--- config.mk ---
export PLATFORM = asap7
export DESIGN_NAME = muldiv_seq_unit_flat
export DESIGN_NICKNAME = d
export VERILOG_FILES = /design/src/rtl/muldiv_seq_unit_if.sv /design/src/rtl/muldiv_seq_unit.sv /design/src/flat_wrapper.sv
export SDC_FILE = /design/constraint.sdc
export NUM_CORES = 1
export LEC_CHECK = 0
export BUFFER_PORTS_ARGS = -buffer_cell BUFx3_ASAP7_75t_R
export CAP_MARGIN = 40
export CELL_PAD_IN_SITES_DETAIL_PLACEMENT = 1
export CELL_PAD_IN_SITES_GLOBAL_PLACEMENT = 2
export CORE_UTILIZATION = 35
export CORNER = TC
export CTS_CLUSTER_SIZE = 40
export DETAILED_ROUTE_END_ITERATION = 8
export PLACE_DENSITY = 0.79
export SETUP_SLACK_MARGIN = 50.0
export SYNTH_ARGS = -nofsm -noshare
export SYNTH_HDL_FRONTEND = slang
export SYNTH_SLANG_ARGS = --single-unit
--- constraint.sdc ---
# times in ps, capacitances in fF
create_clock -name clk -period 1790 [get_ports clk]
set_input_delay 447.5 -clock clk [delete_from_list [all_inputs] [get_ports clk]]
set_output_delay 447.5 -clock clk [all_outputs]
set_load 1 [all_outputs]
--- src/rtl/muldiv_seq_unit_if.sv ---
// Operand/result handshake bundle for muldiv_seq_unit; master = EX stage, slave = unit.
// Both directions use valid/ready; the unit holds one op in flight at most.
interface muldiv_seq_unit_if #(
  parameter int XLEN = 32
);
  logic            in_valid;
  logic            in_ready;
  logic [2:0]      md_op;
  logic [XLEN-1:0] data1;
  logic [XLEN-1:0] data2;
  logic            out_valid;
  logic            out_ready;
  logic [XLEN-1:0] result;

  modport master (
    output in_valid, md_op, data1, data2, out_ready,
    input  in_ready, out_valid, result
  );

  modport slave (
    input  in_valid, md_op, data1, data2, out_ready,
    output in_ready, out_valid, result
  );
endinterface

--- src/rtl/muldiv_seq_unit.sv ---
// RV32M mul/div, radix-2 iterative; MULDIV_FAST_MUL_EN selects a one-cycle array multiplier.
// Latency: XLEN+1 edges from accept (1 edge for div-by-zero/overflow, and fast multiply).
// Backpressure: result held in DONE until out_ready; in_ready only in IDLE; flush aborts.
module muldiv_seq_unit #(
  parameter int XLEN = 32
) (
  input  logic               clk,
  input  logic               rst_n,
  input  logic               flush,
  muldiv_seq_unit_if.slave   io
);

  localparam int CNT_W = $clog2(XLEN) + 1;

  localparam logic [2:0] OP_MUL    = 3'd0;
  localparam logic [2:0] OP_MULH   = 3'd1;
  localparam logic [2:0] OP_MULHSU = 3'd2;
  localparam logic [2:0] OP_DIV    = 3'd4;
  localparam logic [2:0] OP_REM    = 3'd6;

  typedef enum logic [1:0] {
    ST_IDLE = 2'd0,
    ST_BUSY = 2'd1,
    ST_DONE = 2'd2
  } state_t;

  state_t            state_q, state_d;
  logic [2:0]        op_q;
  logic              neg_q;
  logic [XLEN-1:0]   hi_q, lo_q, b_q;
  logic [CNT_W-1:0]  cnt_q;
  logic [XLEN-1:0]   result_q;

  // Operand decode at the accept edge
  logic              accept;
  logic              in_is_div, in_sgn1, in_sgn2, s1, s2, in_neg;
  logic [XLEN-1:0]   mag1, mag2;
  logic              div_zero, div_ovf, special;
  logic [XLEN-1:0]   special_res;
  logic              fast_take;
  logic [XLEN-1:0]   fast_res;
  logic [2*XLEN-1:0] fast_prod;
  logic              last_step;

  always_comb begin
    accept    = io.in_valid && (state_q == ST_IDLE) && !flush;
    in_is_div = io.md_op[2];
    in_sgn1   = (io.md_op == OP_MULH) || (io.md_op == OP_MULHSU) ||
                (io.md_op == OP_DIV)  || (io.md_op == OP_REM);
    in_sgn2   = (io.md_op == OP_MULH) || (io.md_op == OP_DIV) || (io.md_op == OP_REM);
    s1        = in_sgn1 && io.data1[XLEN-1];
    s2        = in_sgn2 && io.data2[XLEN-1];
    mag1      = s1 ? -io.data1 : io.data1;
    mag2      = s2 ? -io.data2 : io.data2;
    // Remainder follows the dividend; quotient and products follow sign difference
    in_neg    = (io.md_op == OP_REM) ? s1 : (s1 ^ s2);
    div_zero  = in_is_div && (io.data2 == '0);
    div_ovf   = ((io.md_op == OP_DIV) || (io.md_op == OP_REM)) &&
                (io.data1 == {1'b1, {(XLEN-1){1'b0}}}) && (io.data2 == '1);
    special   = div_zero || div_ovf;
    if (div_zero) begin
      special_res = io.md_op[1] ? io.data1 : '1;
    end else begin
      special_res = io.md_op[1] ? '0 : io.data1;
    end
  end

`ifdef MULDIV_FAST_MUL_EN
  localparam bit FAST_MUL = 1'b1;
  logic [2*XLEN-1:0] fast_a, fast_b;
  assign fast_a    = {{XLEN{s1}}, io.data1};
  assign fast_b    = {{XLEN{s2}}, io.data2};
  assign fast_prod = fast_a * fast_b;
`else
  localparam bit FAST_MUL = 1'b0;
  assign fast_prod = '0;
`endif

  assign fast_take = FAST_MUL && !in_is_div;
  assign fast_res  = (io.md_op == OP_MUL) ? fast_prod[XLEN-1:0] : fast_prod[2*XLEN-1:XLEN];
  assign last_step = (cnt_q == CNT_W'(XLEN-1));

  // One radix-2 step: shift-add for multiply, restoring shift-subtract for divide
  logic [XLEN:0]     mul_sum, div_shift, div_diff;
  logic [XLEN-1:0]   step_hi, step_lo;

  always_comb begin
    mul_sum   = {1'b0, hi_q} + (lo_q[0] ? {1'b0, b_q} : '0);
    div_shift = {hi_q, lo_q[XLEN-1]};
    div_diff  = div_shift - {1'b0, b_q};
    if (op_q[2]) begin
      if (!div_diff[XLEN]) begin
        step_hi = div_diff[XLEN-1:0];
        step_lo = {lo_q[XLEN-2:0], 1'b1};
      end else begin
        step_hi = div_shift[XLEN-1:0];
        step_lo = {lo_q[XLEN-2:0], 1'b0};
      end
    end else begin
      step_hi = mul_sum[XLEN:1];
      step_lo = {mul_sum[0], lo_q[XLEN-1:1]};
    end
  end

  // Sign fix-up and result select, applied on the final step edge
  logic [2*XLEN-1:0] prod, prod_fix;
  logic [XLEN-1:0]   quot_fix, rem_fix, final_res;

  always_comb begin
    prod     = {step_hi, step_lo};
    prod_fix = neg_q ? -prod : prod;
    quot_fix = neg_q ? -step_lo : step_lo;
    rem_fix  = neg_q ? -step_hi : step_hi;
    case (op_q)
      3'd0:          final_res = prod_fix[XLEN-1:0];
      3'd1, 3'd2,
      3'd3:          final_res = prod_fix[2*XLEN-1:XLEN];
      3'd4, 3'd5:    final_res = quot_fix;
      default:       final_res = rem_fix;
    endcase
  end

  always_ff @(posedge clk or negedge rst_n) begin
    if (!rst_n) begin
      state_q <= ST_IDLE;
    end else begin
      state_q <= state_d;
    end
  end

  always_comb begin
    state_d = state_q;
    case (state_q)
      ST_IDLE: if (accept) state_d = (special || fast_take) ? ST_DONE : ST_BUSY;
      ST_BUSY: if (last_step) state_d = ST_DONE;
      ST_DONE: if (io.out_ready) state_d = ST_IDLE;
      default: state_d = ST_IDLE;
    endcase
    if (flush) state_d = ST_IDLE;
  end

  // Handshake outputs decode registered state only
  always_comb begin
    io.in_ready  = (state_q == ST_IDLE);
    io.out_valid = (state_q == ST_DONE);
  end

  assign io.result = result_q;

  always_ff @(posedge clk or negedge rst_n) begin
    if (!rst_n) begin
      op_q     <= '0;
      neg_q    <= 1'b0;
      hi_q     <= '0;
      lo_q     <= '0;
      b_q      <= '0;
      cnt_q    <= '0;
      result_q <= '0;
    end else if (flush) begin
      cnt_q <= '0;
    end else begin
      case (state_q)
        ST_IDLE: begin
          if (accept) begin
            op_q  <= io.md_op;
            neg_q <= in_neg;
            hi_q  <= '0;
            lo_q  <= in_is_div ? mag1 : mag2;
            b_q   <= in_is_div ? mag2 : mag1;
            cnt_q <= '0;
            if (special) begin
              result_q <= special_res;
            end else if (fast_take) begin
              result_q <= fast_res;
            end
          end
        end
        ST_BUSY: begin
          hi_q <= step_hi;
          lo_q <= step_lo;
          if (last_step) begin
            cnt_q    <= '0;
            result_q <= final_res;
          end else begin
            cnt_q <= cnt_q + CNT_W'(1);
          end
        end
        default: ;
      endcase
    end
  end

endmodule
--- src/flat_wrapper.sv ---
// flat-port wrapper written by rule: the top's interface ports become plain ports
module muldiv_seq_unit_flat 
#(
  parameter int XLEN = 32
)
  (clk, rst_n, flush, io_in_valid, io_md_op, io_data1, io_data2, io_out_ready, io_in_ready, io_out_valid, io_result);
  muldiv_seq_unit_if #(.XLEN(XLEN)) io_i ();
  input  logic clk;
  input  logic rst_n;
  input  logic flush;
  input wire logic [$bits(io_i.in_valid)-1:0] io_in_valid;
  input wire logic [$bits(io_i.md_op)-1:0] io_md_op;
  input wire logic [$bits(io_i.data1)-1:0] io_data1;
  input wire logic [$bits(io_i.data2)-1:0] io_data2;
  input wire logic [$bits(io_i.out_ready)-1:0] io_out_ready;
  output wire logic [$bits(io_i.in_ready)-1:0] io_in_ready;
  output wire logic [$bits(io_i.out_valid)-1:0] io_out_valid;
  output wire logic [$bits(io_i.result)-1:0] io_result;
  assign io_i.in_valid = io_in_valid;
  assign io_i.md_op = io_md_op;
  assign io_i.data1 = io_data1;
  assign io_i.data2 = io_data2;
  assign io_i.out_ready = io_out_ready;
  assign io_in_ready = io_i.in_ready;
  assign io_out_valid = io_i.out_valid;
  assign io_result = io_i.result;
  muldiv_seq_unit #(.XLEN(XLEN)) u_core (.clk(clk), .rst_n(rst_n), .flush(flush), .io(io_i));
endmodule
==> run_results.csv, run 1 <==
group,metric,value,unit
cells_and_area,instances_no_fill,2824,
timing,setup_slack,705,ps
die,die_area,961,um^2
die,start_util,35.2,%
logic_synthesis,synth-seq-cells,140,
hold_path,min_to,"u_core.io.result[22]",
grt,first_global_vias,22050,
timing,fin_setup_tns,0,ps
clocking,clock-root-buffer,"BUFx8",
detailed_routing,wl_m4,988,um
cells_and_area,drive_gt1_share,39.9,%
clocking,tritoncts,"done",
logic_synthesis,synth_cells,2459,
cells_and_area,fin_nets,2617,
timing,fmax,922,MHz
worst_setup_path,start_kind,"input pin",
detailed_routing,detail-route-antenna-nets,0,
worst_setup_path,crit_required,1859,ps
run,drv_cap,0,
die,die_x,31.0,um
grt,grt_max_degree,110,
logic_synthesis,async_flop_share,100,%
power,powerDensity,2970,nW/um^2
timing,slew_headroom,3.76,%
worst_setup_path,slowest_delay,86,ps
worst_setup_path,path_buf_inv,1,
logic_synthesis,synth.area.top_cells,"DFFASRHQNx1, XNOR2x2, AO21x1",
clocking,numCtsBuffers,17,
worst_setup_path,critical_path.most_common_cell,"OR3x1",
clocking,clock_latency,88,ps
worst_setup_path,reg2reg_depth,17,
logic_synthesis,synth_area,294,um^2
worst_setup_path,worstSetupPathDepth,15,
detailed_routing,route.detailed.drc,0,
logic_synthesis,yosysUniqueCellTypes,43,
clocking,postCtsSetupRepairBufs,0,
worst_setup_path,cp_cell_sequence,"BUFx3 > OR5x1 > OR5x1 > OR3x1 > OR3x1 > OR4x1 > OR3x1 > OR4x1 > OR5x1 > OR3x1 > OR4x1 > OA21x2 > AO21x1 > AO32x1 > AO21x1",
worst_setup_path,cp_slowest_cell,"AO21x1",
grt,grt_pass1_wl,14100,um
timing,slew_viol_final,0,
detailed_routing,wl_m2,3740,um
logic_synthesis,yosysTopAreaCell,"DFFASRHQNx1",
run_status,outcome,"finished, final reports clean",
clocking,cts_hold_buf,0,
detailed_routing,firstDrtPassIters,6,
power,total_power,930,uW
logic_synthesis,yosys_warnings,1,
worst_setup_path,path_max_fanout,29,
die,die_h,31.0,um
clocking,clkSinkCount,140,
grt,grt_usage,11.9,%
hold_path,holdPathStages,1,
logic_synthesis,syn_area_per_cell,0.120,um^2
worst_setup_path,crit_type,"in -> reg",
worst_setup_path,cp.arrival,1155,ps
timing,finalCriticalPeriod,1085,ps
detailed_routing,wl_per_cell,3.47,um
timing,worst-slew-pin-transition,308,ps
detailed_routing,drt-vias-per-instance,8.93,
place,routabilityCongestion,0.612,
worst_setup_path,r2r_end,"u_core.io.result[30]",
logic_synthesis,yosysTopAreaCellShare,18.0,%
clocking,clk_pin_slew_worst_paths,13,ps
detailed_routing,drt-total-wl,9790,um
detailed_routing,drt-initial-drc-count,577,
cells_and_area,antenna_cells,0,
worst_setup_path,crit_start,"io_data1[4]",
place,io_buffers,105,
logic_synthesis,synthFlopType,"DFFASRHQNx1",
die,ios,106,
power,power_leakage,244,nW
detailed_routing,vias,25226,
timing,hold_viol_final,0,
timing,fin_worst_skew,12.9,ps
worst_setup_path,rrSetupSlack,912,ps
die,core-area,836,um^2
clocking,cts_resized,0,
detailed_routing,wl_m3,4820,um
die,rows,107,
logic_synthesis,netlist_top_cells_count,"AO21x1, AND2x2, BUFx2",
power,ir_drop,0.913,mV
timing,fin_crit_sh,60.6,%
cells_and_area,fin_util,37.4,%
worst_setup_path,end_kind,"flip-flop",
clocking,clockBufferDepth,2,
timing,finalSetupViolCount,0,
hold_path,hold_start,"u_core.io.result[22]",
logic_synthesis,yosysSeqAreaShare,18.0,%
worst_setup_path,reg2reg_from,"u_core.b_q[0]",
hold_path,min_path_type,"reg -> reg",
clocking,h-tree-depth,4,
place,dp.final_hpwl,7600,um
cells_and_area,areaGrowthSynthToFinish,6.36,%
place,dpl.cell_count,2789,
grt,globalRouteOverflowTotal,0,
logic_synthesis,post-synth-top-count-cell,"AO21x1",
place,pre_cts_slack,642,ps
timing,rsz0062_at_grt,"false",
worst_setup_path,crit_family,"simple AND/OR/NAND/NOR gates",
## worst register-to-register path: cells and delay by family (launching register included)
| kind | cells | stage delay, ps |
|---|---|---|
| fa+ha+maj | 2 | 70 |
| flops | 1 | 83 |
| compound gates | 7 | 298 |
| xor+xnor | 1 | 37 |
| buf+inv | 1 | 27 |
| simple gates | 6 | 350 |
## worst max-delay path by stage
stage / endpoint / slack [ps]
global placement: u_core.io.result[20] / 655
detailed placement: u_core.io.result[15] / 642
global route: u_core.io.result[26] / 698
floorplan: u_core.io.result[10] / 728
finish: u_core.io.result[20] / 705
CTS: u_core.io.result[15] / 722
## final cells by class
cell class	instances	area, um^2
tie cells	140	6.12
clock inverters	13	1.09
well taps	268	7.81
repair buffers	127	12.7
flip-flops and latches	140	53.1
multi-input cells	1946	219
fillers	5059	523
clock buffers	19	5.72
inverters	171	7.51
## flip-flops by register name, summed over array words and instances, names as in the netlist
name              count
u_core.b_q           32
u_core.hi_q          32
u_core.io.result     32
u_core.lo_q          32
u_core.cnt_q          6
u_core.op_q           3
u_core.state_q        2
u_core.neg_q          1
## per-layer routing
layer  vias to the layer above  GRT usage, %  share of wire [%]
M1                        8885             -                  -
M5                           2          2.24                2.4
M4                         146          3.66                 10
M7                           -             0                  0
M2                       14700          27.7                 38
M6                           0             0                  0
M3                        1493          24.4                 49
## per-stage QoR
step / hold WS, ps / cell area (um^2)
floorplan: 55.0 / 300
global placement: 57.6 / 304
finish: 57.5 / 313
CTS: 57.5 / 312
global route: 59.0 / 313
detailed placement: 57.7 / 305
## cell families (layout without fill, tap and decap cells)
group | count (synthesis) | after routing | synth area share [%]
buf+inv | 372 | 330 | 7.54
compound gates | 819 | 819 | 32.8
other cells | 1 | 140 | 0.0149
xor+xnor | 234 | 234 | 12.8
flops | 140 | 140 | 18.0
fa+ha+maj | 65 | 65 | 2.95
simple gates | 828 | 828 | 25.9
## power by group
| part | switching, mW | internal, mW |
|---|---|---|
| logic | 0.331 | 0.304 |
| clock network | 0.0473 | 0.0711 |
| registers | 0.0539 | 0.122 |
## cell usage in the layout, fill, tap and decap left out, types with 82 or more instances in the layout
cell	synthesis	layout
AND3x1	99	99
TIEHIx1	1	140
NAND2x1	121	121
INVx1	171	169
OR3x1	102	102
OA21x2	107	107
OA211x2	120	120
AOI21x1	83	83
NOR2x1	82	82
AO21x1	241	241
BUFx3	5	118
DFFASRHQNx1	140	140
XNOR2x2	187	187
AND2x2	200	200
No activity file was read; power rests on OpenSTA's default activity.
==> run 2: changes to the inputs <==
clock period = 1140 ps   (was 1790 ps; I/O delays follow)
==> run 2 against run 1 <==
Net effect: combinational power grew 56%; final cell count about the same; largest cell class unchanged; clock power rose by 64%; sequential cell count is the same; count of clock-buffer cells in the layout increased by 5; critical path depth stayed put; sequential power rose by 59%; clock skew is 4.2 ps lower; largest power group unchanged.
==> run_results.csv, run 2 (same netlist as run 1, synthesis figures left out) <==
group,metric,value,unit
worst_setup_path,end_kind,"flip-flop",
place,io_buffers,105,
timing,rsz0062_at_grt,"false",
cells_and_area,fin_nets,2616,
clocking,clkSinkCount,140,
run,drv_cap,0,
detailed_routing,wl_per_cell,3.51,um
die,core-area,836,um^2
timing,fmax,1080,MHz
clocking,tritoncts,"done",
grt,first_global_vias,22121,
detailed_routing,drt-initial-drc-count,570,
detailed_routing,drt-total-wl,9900,um
power,power_leakage,244,nW
timing,worst-slew-pin-transition,277,ps
clocking,clk_pin_slew_worst_paths,13,ps
timing,finalCriticalPeriod,927,ps
worst_setup_path,reg2reg_depth,17,
clocking,cts_resized,0,
detailed_routing,route.detailed.drc,0,
clocking,postCtsSetupRepairBufs,0,
detailed_routing,vias,25476,
place,dp.final_hpwl,7660,um
die,die_area,961,um^2
cells_and_area,register_area,53.1,um^2
grt,grt_pass1_wl,14100,um
die,ios,106,
die,die_h,31.0,um
cells_and_area,layout_commonest_cell,"AO21x1",
grt,globalRouteOverflowTotal,0,
place,dpl.cell_count,2790,
power,powerDensity,4690,nW/um^2
die,rows,107,
worst_setup_path,path_max_fanout,29,
clocking,clock_latency,85,ps
worst_setup_path,crit_start,"io_data1[4]",
grt,grt_usage,12.0,%
clocking,clockBufferDepth,2,
timing,hold_ws,58.4,ps
place,routabilityCongestion,0.633,
die,start_util,35.2,%
cells_and_area,multi_input_comb_area,219,um^2
worst_setup_path,start_kind,"input pin",
worst_setup_path,crit_required,1208,ps
hold_path,min_path_type,"reg -> reg",
clocking,clock-root-buffer,"BUFx8",
timing,fin_setup_tns,0,ps
worst_setup_path,reg2reg_from,"u_core.b_q[0]",
die,die_x,31.0,um
power,total_power,1.47,mW
timing,slew_headroom,13.5,%
worst_setup_path,cp-endpoint,"u_core.io.result[21]",
timing,finalSetupViolCount,0,
timing,slew_viol_final,0,
worst_setup_path,crit_type,"in -> reg",
cells_and_area,fill_cells,5068,
timing,fin_crit_sh,81.3,%
cells_and_area,areaGrowthSynthToFinish,6.30,%
detailed_routing,drt-vias-per-instance,9.02,
worst_setup_path,cp.arrival,996,ps
power,ir_drop,1.24,mV
grt,grt_max_degree,93,
run_status,outcome,"finished, final reports clean",
clocking,h-tree-depth,4,
detailed_routing,firstDrtPassIters,4,
timing,fin_worst_skew,8.63,ps
clocking,numCtsBuffers,17,
cells_and_area,antenna_cells,0,
cells_and_area,instances_no_fill,2823,
cells_and_area,drive_gt1_share,39.9,%
cells_and_area,layout_common_cells,"AO21x1, AND2x2, XNOR2x2",
detailed_routing,detail-route-antenna-nets,0,
clocking,cts_hold_buf,0,
worst_setup_path,r2r_end,"u_core.io.result[30]",
worst_setup_path,rrSetupSlack,254,ps
timing,hold_viol_final,0,
## run 2: changes by cell type in the layout (fill, tap and decap cells not counted), sizes merged
cell  delta
INV      -5
BUF      +4
## run 2: per-stage QoR
step                setup WS, ps  cell area [um^2]  util [%]
floorplan                    240               300         -
global placement             166               305      36.4
CTS                          226               312      37.4
finish                       213               313      37.4
global route                 208               313      37.4
detailed placement           147               305      36.5
## run 2: area by class of cell
class                      instances  share of cell area (%)
multi-input combinational       1946                    70.0
sequential                       140                    17.0
timing repair buffer             126                    3.90
tap                              268                    2.50
inverter                         171                    2.40
clock buffer                      24                    2.07
tie                              140                    1.96
clock inverter                     8                   0.210
## run 2: worst min path at each step
stage / startpoint / to / depth (start not counted)
after global placement: u_core.cnt_q[3] / u_core.cnt_q[3] / 1
final: u_core.io.result[12] / u_core.io.result[12] / 1
after floorplan: u_core.io.result[12] / u_core.io.result[12] / 1
after CTS: u_core.io.result[12] / u_core.io.result[12] / 1
after detailed placement: u_core.io.result[12] / u_core.io.result[12] / 1
after global routing: u_core.io.result[22] / u_core.io.result[22] / 1
## run 2: power by group
group	internal [mW]	total [mW]	switching [mW]
Clock	0.122	0.194	0.0719
Sequential	0.191	0.279	0.0885
Combinational	0.475	0.993	0.518
## run 2: critical path, cell delays in order
cell and delay (ps):
BUFx3 18, OR5x1 58, OR5x1 58, OR3x1 38, OR3x1 40, OR4x1 47, OR3x1 41, OR4x1 52
OR5x1 57, OR3x1 38, OR4x1 45, OA21x2 33, AO21x1 87, AO32x1 63, AO21x1 23
## run 2: routing by layer
| metal | share of wire (%) | vias up | wire length, um | GRT usage (%) |
|---|---|---|---|---|
| M2 | 39 | 14746 | 3820 | 28.7 |
| M1 | - | 8883 | - | - |
| M7 | 0 | - | 0 | 0 |
| M4 | 10 | 161 | 989 | 3.04 |
| M6 | 0.081 | 0 | 8 | 0 |
| M5 | 2.8 | 6 | 273 | 2.62 |
| M3 | 49 | 1680 | 4800 | 24.1 |
==> run 3: changes to the inputs <==
PLACE_DENSITY = 0.82   (was 0.79)
clock period = 773 ps   (was 1140 ps; I/O delays follow)
==> run 3 against run 2 <==
Net effect: wire length grew 0.88%; register-to-register slack got worse by 220 ps; clock power grew 46%; clock skew up 8.0 ps; first-iteration DRC count rose by 5.4%; final cell count increased by 5.5%; global-route usage is 0.051 points lower; critical path type is now reg -> reg; critical endpoint is now u_core.io.result[31].
==> run_results.csv, run 3 (same netlist as run 1, synthesis figures left out) <==
group,metric,value,unit
run_status,outcome,"finished, final reports clean",
clocking,tritoncts,"done",
power,ir_drop,2.11,mV
detailed_routing,firstDrtPassIters,5,
place,io_buffers,105,
worst_setup_path,slowest_delay,68,ps
worst_setup_path,crit_family,"simple AND/OR/NAND/NOR gates",
cells_and_area,layout_commonest_cell,"BUFx3",
cells_and_area,register_area,53.1,um^2
run,drv_cap,0,
clocking,cts_hold_buf,0,
timing,worst-slew-pin-transition,245,ps
detailed_routing,route.detailed.drc,0,
clocking,h-tree-depth,4,
timing,finalCriticalPeriod,735,ps
die,ios,106,
detailed_routing,drt-initial-drc-count,601,
worst_setup_path,start_kind,"flip-flop",
place,dpl_cell_area,316,um^2
power,switchingPower,1.03,mW
clocking,clock_latency,94,ps
power,comb_power_share,71.8,%
cells_and_area,antenna_cells,0,
detailed_routing,drt-vias-per-instance,8.83,
worst_setup_path,path_buf_inv,2,
die,die_area,961,um^2
cells_and_area,fin_nets,2771,
place,pre_cts_slack,-14.8,ps
worst_setup_path,cp.arrival,797,ps
detailed_routing,wl_m2,3640,um
timing,fmax,1360,MHz
timing,hold_viol_final,0,
worst_setup_path,end_kind,"flip-flop",
detailed_routing,wl_per_cell,3.35,um
worst_setup_path,crit_required,835,ps
power,p_seq_share,15.8,%
grt,use_m2,27.9,%
grt,grt_max_degree,141,
cells_and_area,stdcell_area,329,um^2
clocking,clk_pin_slew_worst_paths,14,ps
worst_setup_path,critical_path.most_common_cell,"AND4x1",
die,die_x,31.0,um
cells_and_area,multi_input_comb_area,220,um^2
detailed_routing,wl_m4,1170,um
detailed_routing,vias,26299,
power,powerDensity,6920,nW/um^2
die,core-area,836,um^2
timing,finalSetupViolCount,0,
detailed_routing,drt-total-wl,9990,um
grt,grt-busiest-layer,"M2",
timing,fin_worst_skew,16.6,ps
worst_setup_path,cp_cell_sequence,"BUFx10 > BUFx12f > OR3x1 > AND4x1 > AND2x2 > NAND2x1 > OA31x2 > OA21x2 > OA21x2 > XNOR2x2 > AOI221x1 > AND4x1 > AND4x2 > AND4x1 > AO211x2 > OA211x2 > AO211x2",
cells_and_area,fill_cells,5167,
clocking,clkSinkCount,140,
place,dpl.cell_count,2898,
power,power_leakage,270,nW
die,start_util,35.2,%
timing,slew_viol_final,0,
cells_and_area,areaGrowthSynthToFinish,11.7,%
die,die_h,31.0,um
die,rows,107,
detailed_routing,wl_m3,4980,um
cells_and_area,instances_no_fill,2977,
cells_and_area,layout_common_cells,"BUFx3, AO21x1, AND2x2",
place,dp.final_hpwl,7830,um
worst_setup_path,path_max_fanout,52,
power,p_sw_share,45.4,%
power,pwr-share-clk,12.4,%
cells_and_area,drive_gt1_share,44.3,%
detailed_routing,detail-route-antenna-nets,0,
grt,globalRouteOverflowTotal,0,
grt,grt_pass1_wl,14100,um
power,p_int,1.24,mW
grt,grtUsagem4,3.40,%
clocking,numCtsBuffers,17,
worst_setup_path,cp_slowest_cell,"DFFASRHQNx1",
grt,grt_usage,12.0,%
place,routabilityCongestion,0.626,
clocking,clockBufferDepth,2,
grt,first_global_vias,22599,
worst_setup_path,crit_type,"reg -> reg",
timing,setup_slack,38.1,ps
timing,slew_headroom,23.5,%
timing,rsz0062_at_grt,"true",
timing,fin_crit_sh,95.1,%
hold_path,min_path_type,"reg -> reg",
grt,use_m3,24.8,%
clocking,clock-root-buffer,"BUFx8",
-- run 3: changes by cell type in the layout (fill, tap and decap cells not counted), sizes merged --
cell,change
INV,+1
BUF,+151
CKINVDC,+1
AND5,+1
-- run 3: repair_timing --
item | 4_1_cts | 5_1_grt
setup endpoints to repair | 18 | 20
setup buffers | 6 | 37
gates resized for setup | 9 | 29
pin swaps | 2 | 17
cloned | 0 | 4
-- run 3: layout make-up --
class	count	area share [%]
clock inverters	10	0.359
flip-flops and latches	140	16.1
clock buffers	21	1.82
tie cells	140	1.86
well taps	268	2.38
multi-input cells	1947	66.9
repair buffers	280	8.25
inverters	171	2.29
-- run 3: metrics by stage --
step	util, %	hold slack (ps)	setup TNS [ps]	power (mW)
final	39.3	57.8	0	2.28
after global routing	39.3	59.3	0	2.34
after CTS	38.7	58.2	0	2.20
after detailed placement	37.8	58.5	-131	1.91
after global placement	37.6	57.9	-57.8	1.89
after floorplan	-	55.0	0	1.64
-- run 3: layer usage --
layer | vias up | part of all wire (%)
M1 | 9195 | -
M2 | 15108 | 36
M3 | 1859 | 50
M4 | 137 | 12
M5 | 0 | 1.9
M6 | 0 | 0
M7 | - | 0
-- run 3: final timing paths --
kind | from | end | slack, ps | cells past startpoint
worst max-delay path | u_core.lo_q[0] | u_core.io.result[31] | 38 | 17
worst min-delay path | u_core.io.result[22] | u_core.io.result[22] | 58 | 1
worst max register to register | u_core.lo_q[0] | u_core.io.result[31] | 38 | 17
worst min register to register | u_core.io.result[22] | u_core.io.result[22] | 58 | 1
max in group asynchronous | rst_n | u_core.hi_q[4] | 512 | 3
min in group asynchronous | rst_n | u_core.b_q[27] | 125 | 2
-- run 3: power groups by stage --
stage | registers (mW) | clock network [mW] | logic [mW]
3_5_place_dp | 0.363 | 0 | 1.55
6_report | 0.359 | 0.283 | 1.63
3_3_place_gp | 0.361 | 0 | 1.53
2_1_floorplan | 0.325 | 0 | 1.31
5_1_grt | 0.363 | 0.291 | 1.69
4_1_cts | 0.359 | 0.284 | 1.56
